==> src/rtl/mask_pkg.sv <==
// mask_pkg: shared constants and FSM state type for the masked-gate feeders.
// Holds share/refresh counts, LFSR width, tap positions and the default seed.
`timescale 1ns/1ps
package mask_pkg;

    localparam int NSHARE = 6;
    localparam int NRAND  = 5;
    localparam int LFSR_W = 32;

    // Fibonacci feedback taps: fb = s[31]^s[21]^s[1]^s[0]
    localparam int TAP0 = 31;
    localparam int TAP1 = 21;
    localparam int TAP2 = 1;
    localparam int TAP3 = 0;

    localparam logic [LFSR_W-1:0] DEF_SEED = 32'hACE1_0001;

    typedef enum logic [2:0] {
        IDLE,
        GX,
        GY,
        GR,
        HOLD
    } state_e;

endpackage

==> src/rtl/lfsr5_step.sv <==
// lfsr5_step: five unrolled Fibonacci LFSR steps in one combinational pass.
// Ports: s (current state), s_next (state after 5 steps), b (bits, b[0] first).
`timescale 1ns/1ps
module lfsr5_step
    import mask_pkg::*;
(
    input  logic [LFSR_W-1:0] s,
    output logic [LFSR_W-1:0] s_next,
    output logic [NRAND-1:0]  b
);

    always_comb begin
        logic [LFSR_W-1:0] t;
        t = s;
        b = '0;
        for (int k = 0; k < NRAND; k++) begin
            b[k] = t[TAP0] ^ t[TAP1] ^ t[TAP2] ^ t[TAP3];
            t    = {t[LFSR_W-2:0], b[k]};
        end
        s_next = t;
    end

endmodule

==> src/rtl/mul5_share_feeder.sv <==
// mul5_share_feeder: Boolean-masks one (x, y) bit pair into 6 shares each and
// supplies 5 refresh bits for Mul5, all drawn from an internal 32-bit LFSR.
// Ports: clk, rst (async high); in_valid/in_ready/in_x/in_y operand handshake;
// seed_load/seed_in reseed (IDLE only); out_valid/out_ready with x, y, r.
`timescale 1ns/1ps
module mul5_share_feeder #(
    parameter int          NSHARE = 6,
    parameter int          NRAND  = 5,
    parameter logic [31:0] SEED   = 32'hACE1_0001
) (
    input  logic              clk,
    input  logic              rst,
    input  logic              in_valid,
    output logic              in_ready,
    input  logic              in_x,
    input  logic              in_y,
    input  logic              seed_load,
    input  logic [31:0]       seed_in,
    output logic              out_valid,
    input  logic              out_ready,
    output logic [NSHARE-1:0] x,
    output logic [NSHARE-1:0] y,
    output logic [NRAND-1:0]  r
);

    import mask_pkg::*;

    state_e            state_q, state_d;
    logic [LFSR_W-1:0] lfsr_q, lfsr_d, lfsr_nx;
    logic [NRAND-1:0]  bits;
    logic [NSHARE-1:0] x_q, x_d, y_q, y_d;
    logic [NRAND-1:0]  r_q, r_d;
    logic              xin_q, xin_d, yin_q, yin_d;
    logic              ov_q, ov_d;

    lfsr5_step u_step (
        .s      (lfsr_q),
        .s_next (lfsr_nx),
        .b      (bits)
    );

    always_ff @(posedge clk or posedge rst) begin
        if (rst) begin
            state_q <= IDLE;
            lfsr_q  <= SEED;
            x_q     <= '0;
            y_q     <= '0;
            r_q     <= '0;
            xin_q   <= 1'b0;
            yin_q   <= 1'b0;
            ov_q    <= 1'b0;
        end else begin
            state_q <= state_d;
            lfsr_q  <= lfsr_d;
            x_q     <= x_d;
            y_q     <= y_d;
            r_q     <= r_d;
            xin_q   <= xin_d;
            yin_q   <= yin_d;
            ov_q    <= ov_d;
        end
    end

    always_comb begin
        state_d = state_q;
        lfsr_d  = lfsr_q;
        x_d     = x_q;
        y_d     = y_q;
        r_d     = r_q;
        xin_d   = xin_q;
        yin_d   = yin_q;
        ov_d    = ov_q;
        unique case (state_q)
            IDLE: begin
                // Reseed wins over a new operand; the operand waits a cycle.
                if (seed_load) begin
                    lfsr_d = (seed_in == '0) ? 32'h1 : seed_in;
                end else if (in_valid) begin
                    xin_d   = in_x;
                    yin_d   = in_y;
                    state_d = GX;
                end
            end
            GX: begin
                // Top share closes the XOR so all six recombine to in_x.
                lfsr_d  = lfsr_nx;
                x_d     = {xin_q ^ (^bits), bits};
                state_d = GY;
            end
            GY: begin
                lfsr_d  = lfsr_nx;
                y_d     = {yin_q ^ (^bits), bits};
                state_d = GR;
            end
            GR: begin
                lfsr_d  = lfsr_nx;
                r_d     = bits;
                ov_d    = 1'b1;
                state_d = HOLD;
            end
            HOLD: begin
                if (out_ready) begin
                    ov_d    = 1'b0;
                    state_d = IDLE;
                end
            end
            default: begin
                state_d = IDLE;
            end
        endcase
    end

    assign in_ready  = (state_q == IDLE);
    assign out_valid = ov_q;
    assign x         = x_q;
    assign y         = y_q;
    assign r         = r_q;

endmodule

==> config.mk <==
export PLATFORM = ihp-sg13g2
export DESIGN_NAME = mul5_share_feeder
export DESIGN_NICKNAME = d
export VERILOG_FILES = /design/src/rtl/mask_pkg.sv /design/src/rtl/lfsr5_step.sv /design/src/rtl/mul5_share_feeder.sv
export SDC_FILE = /design/constraint.sdc
export NUM_CORES = 1
export LEC_CHECK = 0
export ABC_AREA = 0
export BUFFER_PORTS_ARGS = -buffer_cell sg13g2_buf_2
export CAP_MARGIN = 20
export CORE_ASPECT_RATIO = 0.9
export CORE_MARGIN = 17
export CORE_UTILIZATION = 51
export CTS_BUF_LIST = sg13g2_buf_2 sg13g2_buf_4 sg13g2_buf_8
export CTS_CLUSTER_DIAMETER = 30
export DETAILED_ROUTE_END_ITERATION = 10
export HOLD_SLACK_MARGIN = 0.1
export PLACE_DENSITY_LB_ADDON = 0.12
export SETUP_SLACK_MARGIN = 0.15
export SLEW_MARGIN = 20
export SYNTH_ARGS = -nofsm -noshare
export SYNTH_HDL_FRONTEND = slang
export SYNTH_SLANG_ARGS = --single-unit
==> constraint.sdc <==
create_clock -name clk -period 1.15 [get_ports clk]
set_input_delay 0 -clock clk [delete_from_list [all_inputs] [get_ports clk]]
set_output_delay 0 -clock clk [all_outputs]
set_load 0.01 [all_outputs]
# --- Yosys cells after proc, flatten, opt, wreduce, memory -nomap -nowiden ---
# Index checks and enable logic that the tools add are counted.
op_classes:
  eq_ne: 8
  mux: 9
  n_bitwise: 18
  reduce_logical: 10
op_table:
  columns: ["operator", "count"]
  rows:
  - ["32-bit 2-to-1 mux", 2]
  - ["32-bit case mux with 2 select lines", 1]
  - ["32-bit zero test", 1]
  - ["1-bit XOR", 17]
  - ["3-bit case mux with 5 select lines", 1]
  - ["3-bit 2-to-1 mux", 3]
  - ["3-bit by 2-bit == test with 1-bit output (second input constant)", 2]
  - ["2-bit inequality test (second input constant)", 3]
  - ["3-bit AND reduction", 2]
  - ["5-bit XOR reduction", 1]
  - ["2-bit AND reduction", 2]
  - ["2-bit nonzero test", 2]
  - ["3-bit by 1-bit == test with 1-bit output (second input constant)", 1]
  - ["3-bit == test (second input constant)", 1]
  - ["3-bit zero test", 1]
  - ["3-bit OR reduction", 1]
  - ["2-bit by 1-bit inequality test with 1-bit output (second input constant)", 1]
  - ["1-bit case mux with 2 select lines", 1]
  - ["1-bit 2-to-1 mux", 1]
  - ["1-bit NOT", 1]
totals:
  regBits: 55
  output_inout_bits: 19
  wordCells: 53

# --- Depth between registers and ports, before layout ---
# Gate-level depths: netlist of run 1.
depth:
  word_depth: 9
  depth_mapped: 8

# --- By module ---
# A second synthesis of run 1 with hierarchy kept.
unflattened:
  cells_unflattened: 274
  hier_area_um2: 5323.4
by_module_without_submodules:
  columns: ["mod", "instances", "cells_per_inst", "area_per_inst_um2"]
  rows:
  - ["mul5_share_feeder", 1, 227, 4882.5]
  - ["lfsr5_step", 1, 47, 440.9]

# --- Least setup slack after synthesis of run 1 ---
# OpenSTA, ideal clock, no wires.
synth_path:
  path_type: "register to register"
  from: "register lfsr_q[1]"
  to: "register r_q[3], in the netlist r[3]"
  arrival_ps: 966
  t_required_ps: 1032
  slack_ps: 66
  path_stages_with_launch: 6
  n_path_buf: 0
  period_less_slack_ps: 1084
  path_cell_list: "dfrbpq_1 > xnor2_1 > xnor2_1 > xor2_1 > xnor2_1 > mux2_1"
synth_between:
  elab_chain_len: 5
synth_lines:
  columns: ["item", "line_no", "source"]
  rows:
  - ["start, declared", "mul5_share_feeder.sv:29", "logic [LFSR_W-1:0] lfsr_q, lfsr_d, lfsr_nx;"]
  - ["start signal, assigned", "mul5_share_feeder.sv:54", "lfsr_q <= lfsr_d;"]
  - ["1-bit XOR (*) (2 in a row)", "lfsr5_step.sv:17", "b[k] = t[TAP0] ^ t[TAP1] ^ t[TAP2] ^ t[TAP3];"]
  - ["1-bit XOR (2 in a row)", "lfsr5_step.sv:17", null]
  - ["1-bit XOR (*)", "lfsr5_step.sv:17", null]
  - ["end signal, assigned", "mul5_share_feeder.sv:57", "r_q <= r_d;"]
  - ["end, declared", "mul5_share_feeder.sv:32", "logic [NRAND-1:0] r_q, r_d;"]
# Mark *: on every way between the ends. The rest lies on a longest branch, timed or not.
# A chain may end at the register's enable or synchronous reset.

# --- Final worst setup path of run 1 ---
layout_path:
  from: "register lfsr_q[31]"
  to: "register lfsr_q[0]"
layout_between:
  elab_chain_len: 8
layout_lines:
  columns: ["item", "line_no", "source"]
  rows:
  - ["1-bit XOR (*) (3 in a row)", "lfsr5_step.sv:17", null]
  - ["1-bit XOR (3 in a row)", "lfsr5_step.sv:17", null]
  - ["1-bit XOR (*)", "lfsr5_step.sv:17", null]
  - ["32-bit case mux with 2 select lines (*)", "mul5_share_feeder.sv:73", "unique case (state_q)"]
# Marks and branches as above.

==> metrics.log, run 1 <==
INFO  metric io_pins = 58
INFO  metric path_class = reg2reg
INFO  metric finClkSkew = 7.13 ps
INFO  metric ys_warn_count = 1
INFO  metric detail_route.first_pass.iterations = 4
INFO  metric cts.root.buffer_cell = buf_4
INFO  metric post_synth_inst_count = 267
INFO  metric cts_made_buffers = 9
INFO  metric wire_length_of_the_first_global_routing_pass = 16.4 mm
INFO  metric max_cap_viol_count = 0
INFO  metric register_area = between 0.002 and 0.003 mm2
INFO  metric routedWlPerCell = roughly 26 um
INFO  metric finalCriticalPeriod = 1120 ps
INFO  metric cts.clk_slew.worst_paths = roughly 50 ps
INFO  metric fanout_violations = 0
INFO  metric post_synth_instance_area = around 0.0049 mm2
INFO  metric place.detailed.instances = 354
INFO  metric die_area = 0.0173 mm2
INFO  metric worstPathArrival = 1240 ps
INFO  metric multi_input_area = 0.00201 mm2
INFO  metric layout_worst_path_cycle_share = between 90% and 100%
INFO  metric number_of_cells_traversed_by_the_worst_register_to_register_path = 8
INFO  metric largest_net_degree_at_the_start_of_global_routing = 9
INFO  metric via_count = approximately 2,500
INFO  metric launch_instance_of_the_worst_register_to_register_path = lfsr_q[31]$_DFFE_PP1P_
INFO  metric ys_ff_latch = 55
INFO  metric grt_antenna_before_repair = 0
INFO  metric worstHoldPathCells = 6
INFO  metric yosys.cell_count.top_type = dfrbpq_1
INFO  metric finalHoldViolCount = 0
INFO  metric ys_types = 27
INFO  metric slew-limit-headroom = 91.6%
INFO  metric synth_top_flop_cell = dfrbpq_1
INFO  metric synth_top_area_cell = dfrbpq_1
INFO  metric tap_cells = 0
INFO  metric drtAntennaViolNets = 0
INFO  metric setup_viol = 0
INFO  metric row_count = 23
INFO  metric fp.coreArea = 0.00889 mm2
INFO  metric postSynthNetCount = 306
INFO  metric critical_path.endpoint_type = register
INFO  metric layout-area-overhead-vs-synth = 50.8%
INFO  metric grt_remaining_overflow = 0
INFO  metric grt_usage = 8.43%
INFO  metric drcViolationCount = 0
INFO  metric setup-tns-final = 0 ps
INFO  metric worstSkewPairLatency = roughly 240 ps
INFO  metric nets = 465
INFO  metric finalMaxSlewViolations = 0
INFO  metric port_buffers = 57
INFO  metric clock_tree.htree_level_count = 3
INFO  metric grt_setup_unrepaired = true
INFO  metric post_route_cells_drive_above_1_share = 32.0%
INFO  metric synth.area.top_cells = dfrbpq_1 55%, o21ai_1 7.7%, mux2_1 5.6%
INFO  metric seq_area_frac_synth = between 50% and 60%
INFO  metric worstHoldPathType = in2reg
INFO  metric clock_tree.buffer_depth = 2
INFO  metric cts.sink_count = 55
INFO  metric globalplace.congestion = 0.504
INFO  metric die_y = 127 um
INFO  metric first_global_vias = 2,631
INFO  metric post_synth_most_frequent_cells = 55 x dfrbpq_1, 41 x o21ai_1, 30 x nand2_1
INFO  metric synth_top_area_share = 55.4%
INFO  metric fmax = 891 MHz
INFO  metric insertedDiodeCount = 0
INFO  metric layout.cells.non_filler = 425
INFO  metric first_iter_violations = 123
INFO  metric crit_path_start = lfsr_q[31]$_DFFE_PP1P_
INFO  metric die_w = 137 um
INFO  metric place.detailed.hpwl = 7.48 mm
INFO  metric detail_route.wirelength = 11.0 mm
INFO  metric initial_utilization = 54.7%
INFO  metric num-fill-cells = 301
INFO  metric clock_tree_from_tritoncts = done
INFO  metric status = finished clean
INFO  metric route.detailed.vias_per_inst = a little under 6
INFO  metric worst_ep_required_time = between 1000 and 1500 ps
INFO  metric crit_path_max_fanout = 2
INFO  metric worst-slew-pin-transition = 211 ps
INFO  metric start_kind = register
INFO  metric hold_path.startpoint = seed_in[30]
INFO  metric syn_avg_cell_area = 18.2 um2
-- layout make-up --
class                   count  share of cell area, %
clock buffers               9                   1.78
flip-flops and latches     55                   36.9
repair buffers            163                   32.4
clock inverters             1                 0.0743
multi-input cells         180                   27.4
inverters                  17                   1.41
-- metal layers --
| metal | up-vias | global-route usage (%) | wire length [um] | share of wire, % |
|---|---|---|---|---|
| Metal1 | 1287 | - | - | - |
| Metal2 | 1154 | 21.5 | 5850 | 53 |
| Metal3 | 66 | 13.4 | 4690 | 43 |
| Metal4 | 0 | 0 | 436 | 4.0 |
| Metal5 | - | 0 | 0 | 0 |
-- placed cells by master, fill, tap and decap left out, types with 3 or more instances in the layout --
cell type | synthesis | final
dlygate4sd3_1 | 0 | 39
buf_4 | 2 | 10
nor2_1 | 6 | 4
nor3_1 | 4 | 4
a221oi_1 | 10 | 10
buf_16 | 0 | 16
dfrbpq_2 | 0 | 7
xor2_1 | 5 | 5
buf_8 | 0 | 5
nor4_1 | 7 | 6
o21ai_1 | 41 | 41
xnor2_1 | 13 | 13
a21o_1 | 11 | 11
mux2_1 | 15 | 15
inv_1 | 16 | 14
nand2_2 | 0 | 13
or2_1 | 15 | 15
nand4_1 | 3 | 3
dfrbpq_1 | 55 | 48
buf_1 | 5 | 26
buf_2 | 8 | 76
inv_2 | 1 | 3
nand2_1 | 30 | 17
a21oi_1 | 7 | 6
-- stage by stage --
stage               util [%]  cell area (um2)  setup slack (ps)  hold WS (ps)
detailed placement      63.6             5650              14.4           195
finish                  82.5             7330              27.6           266
global placement        63.6             5650              6.28           195
global route            82.5             7330             -48.1           279
CTS                     74.4             6620              82.2           101
floorplan                  -             4940              67.2           131
-- path summary, 6_finish.rpt --
check / endpoint / slack [ps]
max: lfsr_q[0]$_DFFE_PP1P_ / 30
min: lfsr_q[0]$_DFFE_PP1P_ / 270
max reg2reg: lfsr_q[0]$_DFFE_PP1P_ / 30
min reg2reg: lfsr_q[25]$_DFFE_PP0P_ / 290
max in group asynchronous: r[2]$_DFFE_PP0P_ / 350
min in group asynchronous: yin_q$_DFFE_PP0P_ / 420
-- flip-flops by register name (all words and copies together) (netlist names) --
| signal | flops |
|---|---|
| xin_q | 1 |
| yin_q | 1 |
| out_valid | 1 |
| y | 6 |
| lfsr_q | 32 |
| state_q | 3 |
| x | 6 |
| r | 5 |
-- cell families (layout without fill, tap and decap cells) --
group / after synthesis / count (layout) / share of synthesized area [%]
buffers and inverters: 32 / 190 / 4.78
muxes: 15 / 15 / 5.60
AOI/OAI and AO/OA: 71 / 71 / 15.3
xor gates and xnor gates: 18 / 18 / 5.38
DFF: 55 / 55 / 55.4
and+or+nand+nor: 76 / 76 / 13.6
-- worst max-delay path, cell delays in order, from the launching register on --
cell and delay, ps:
dfrbpq_2 200, xnor2_1 100, xnor2_1 150, buf_2 130, xnor2_1 130, buf_1 100
buf_2 80, nand3b_1 80, nand4_1 50
-- timing repair --
item	in CTS	in global routing
endpoints found under the setup margin	46	51
pin swaps	13	37
hold buffers	38	1
endpoints found under the hold margin	43	2
setup buffers	12	10
gates resized for setup	26	64
Power of run 1 is left out: the tool's default activity adds up to more than one toggle a clock period on the data nets, which glitch-free logic cannot reach.
==> run 2: changes to the inputs <==
--- a/config.mk
+++ b/config.mk
@@ -16,6 +16,7 @@
 export DETAILED_ROUTE_END_ITERATION = 10
 export HOLD_SLACK_MARGIN = 0.1
 export PLACE_DENSITY_LB_ADDON = 0.12
+export REMOVE_ABC_BUFFERS = 1
 export SETUP_SLACK_MARGIN = 0.15
 export SLEW_MARGIN = 20
 export SYNTH_ARGS = -nofsm -noshare
==> metrics.log, run 2 (synthesized netlist as in run 1, its figures left out) <==
INFO  metric status = finished clean (unchanged)
INFO  metric clock_tree.htree_level_count = 3 (unchanged)
INFO  metric layout_worst_path_cycle_share = 96.2% (was 97.6%)
INFO  metric clock_tree_from_tritoncts = done (unchanged)
INFO  metric finalHoldViolCount = 0 (unchanged)
INFO  metric timing.reg2reg.setup_slack = 40 ps (was 30 ps)
INFO  metric dpl_worst_slack = 50.1 ps (was 14.4 ps)
INFO  metric capturing_instance_or_port_of_the_critical_path = y[4]$_DFFE_PP0P_ (was lfsr_q[0]$_DFFE_PP1P_)
INFO  metric slew-limit-headroom = 90.4% (was 91.6%)
INFO  metric setup_viol = 0 (unchanged)
INFO  metric worstHoldPathType = in2reg (unchanged)
INFO  metric fanout_violations = 0 (unchanged)
INFO  metric nets = 465 (unchanged)
INFO  metric worst-slew-pin-transition = 240 ps (was 211 ps)
INFO  metric finalCriticalPeriod = 1110 ps (was 1120 ps)
INFO  metric crit_path_start = lfsr_q[18]$_DFFE_PP0P_ (was lfsr_q[31]$_DFFE_PP1P_)
INFO  metric finClkSkew = 13.4 ps (was 7.13 ps)
INFO  metric post_route_cells_drive_above_1_share = 29.4% (was 32.0%)
INFO  metric largest_net_degree_at_the_start_of_global_routing = 9 (unchanged)
INFO  metric worst_ep_required_time = 1270 ps (about the same)
INFO  metric grt_setup_unrepaired = true (unchanged)
INFO  metric via_count = 2,481 (was 2,507)
INFO  metric cts_made_buffers = 9 (unchanged)
INFO  metric wire_length_of_the_first_global_routing_pass = 16.5 mm (was 16.4 mm)
INFO  metric io_pins = 58 (unchanged)
INFO  metric critical_path.endpoint_type = register (unchanged)
INFO  metric worstSkewPairLatency = 250 ps (was 240 ps)
INFO  metric fp.coreArea = 0.00889 mm2 (unchanged)
INFO  metric port_buffers = 57 (unchanged)
INFO  metric insertedDiodeCount = 0 (unchanged)
INFO  metric fmax = 904 MHz (was 891 MHz)
INFO  metric max_cap_viol_count = 0 (unchanged)
INFO  metric first_iter_violations = 146 (was 123)
INFO  metric first_global_vias = 2,566 (was 2,631)
INFO  metric launch_instance_of_the_worst_register_to_register_path = lfsr_q[18]$_DFFE_PP0P_ (was lfsr_q[31]$_DFFE_PP1P_)
INFO  metric metal4_wirelength = 422 um (was 436 um)
INFO  metric path_class = reg2reg (unchanged)
INFO  metric cts.root.buffer_cell = buf_4 (unchanged)
INFO  metric max_flop_register = lfsr_q (unchanged)
INFO  metric drcViolationCount = 0 (unchanged)
INFO  metric dpl_cell_area = 0.00565 mm2 (unchanged)
INFO  metric grt_antenna_before_repair = 0 (unchanged)
INFO  metric start_kind = register (unchanged)
INFO  metric tap_cells = 0 (unchanged)
INFO  metric number_of_cells_traversed_by_the_worst_register_to_register_path = 4 (was 8)
INFO  metric die_y = 127 um (unchanged)
INFO  metric finalMaxSlewViolations = 0 (unchanged)
INFO  metric routedLengthmetal2 = 5.80 mm (was 5.85 mm)
INFO  metric num-fill-cells = 331 (was 301)
INFO  metric grt_usage = 8.52% (was 8.43%)
INFO  metric initial_utilization = 54.7% (unchanged)
INFO  metric worstPathArrival = 1220 ps (was 1240 ps)
INFO  metric routedWlPerCell = 25.6 um (was 25.8 um)
INFO  metric grt_remaining_overflow = 0 (unchanged)
INFO  metric timing.hold.ws = 228 ps (was 266 ps)
INFO  metric postLayoutCellArea = 0.00705 mm2 (was 0.00733 mm2)
INFO  metric cts.clk_slew.worst_paths = 50 ps (about the same)
INFO  metric setup-tns-final = 0 ps (unchanged)
INFO  metric row_count = 23 (unchanged)
INFO  metric cts.sink_count = 55 (unchanged)
INFO  metric die_w = 137 um (unchanged)
INFO  metric most_common_cell_after_layout_fill_and_taps_aside = buf_2 (unchanged)
INFO  metric max_reg_flops = 32 (unchanged)
INFO  metric final_setup_margin = 43.7 ps (was 27.6 ps)
INFO  metric layout.cells.most_common_list = 70 x buf_2, 47 x dfrbpq_1, 41 x o21ai_1 (was 76 x buf_2, 48 x dfrbpq_1, 41 x o21ai_1)
INFO  metric metal3WireLength = 4.66 mm (was 4.69 mm)
INFO  metric detail_route.first_pass.iterations = 4 (unchanged)
INFO  metric crit_path_max_fanout = 3 (was 2)
INFO  metric clock_tree.buffer_depth = 2 (unchanged)
INFO  metric drtAntennaViolNets = 0 (unchanged)
INFO  metric detail_route.wirelength = 10.9 mm (was 11.0 mm)
INFO  metric layout-area-overhead-vs-synth = 45.1% (was 50.8%)
INFO  metric place.detailed.hpwl = 7.75 mm (was 7.48 mm)
INFO  metric globalplace.congestion = 0.521 (was 0.504)
INFO  metric regToRegEndpoint = y[4]$_DFFE_PP0P_ (was lfsr_q[0]$_DFFE_PP1P_)
INFO  metric die_area = 0.0173 mm2 (unchanged)
INFO  metric route.detailed.vias_per_inst = 5.84 (was 5.90)
run 2: worst max-delay path: stages (launching register included):
cell,delay (ps)
dfrbpq_1,240
xnor2_1,220
xnor2_1,180
xnor2_1,180
mux2_1,150
run 2: layout make-up:
type	count	area (um2)	share of cell area, %
Sequential cell	55	2710	38.4
Timing Repair Buffer	163	2110	29.9
Multi-Input combinational cell	180	1990	28.2
Clock buffer	9	131	1.85
Inverter	17	111	1.57
Clock inverter	1	5.44	0.0772
run 2: layer usage:
layer   share of wire [%]  up-vias  GRT usage [%]
Metal5                  0        -              0
Metal3                 43       68           13.2
Metal4                3.9        0              0
Metal1                  -     1290              -
Metal2                 53     1123           22.2
run 2: metrics by stage:
step,utilization (%),instances
after floorplan,-,252
after global placement,63.6,354
after detailed placement,63.6,354
after CTS,74.5,416
after global routing,79.3,425
final,79.3,425
run 2: what timing repair did:
action,in CTS,in global routing
endpoints found under the setup margin,45,50
hold endpoints to repair,38,2
resized for setup,25,47
setup buffers,14,8
pin swaps,17,19
hold buffers,38,1
run 2: worst min path at each step:
stage	startpoint	end	slack (ps)	cells past startpoint
global route	seed_in[29]	lfsr_q[0]$_DFFE_PP1P_	220	6
CTS	in_valid	yin_q$_DFFE_PP0P_	110	4
global placement	in_x	xin_q$_DFFE_PP0P_	190	2
finish	seed_in[29]	lfsr_q[0]$_DFFE_PP1P_	230	6
detailed placement	in_y	yin_q$_DFFE_PP0P_	200	2
floorplan	in_x	xin_q$_DFFE_PP0P_	130	1
Power of run 2 is left out for the same reason.
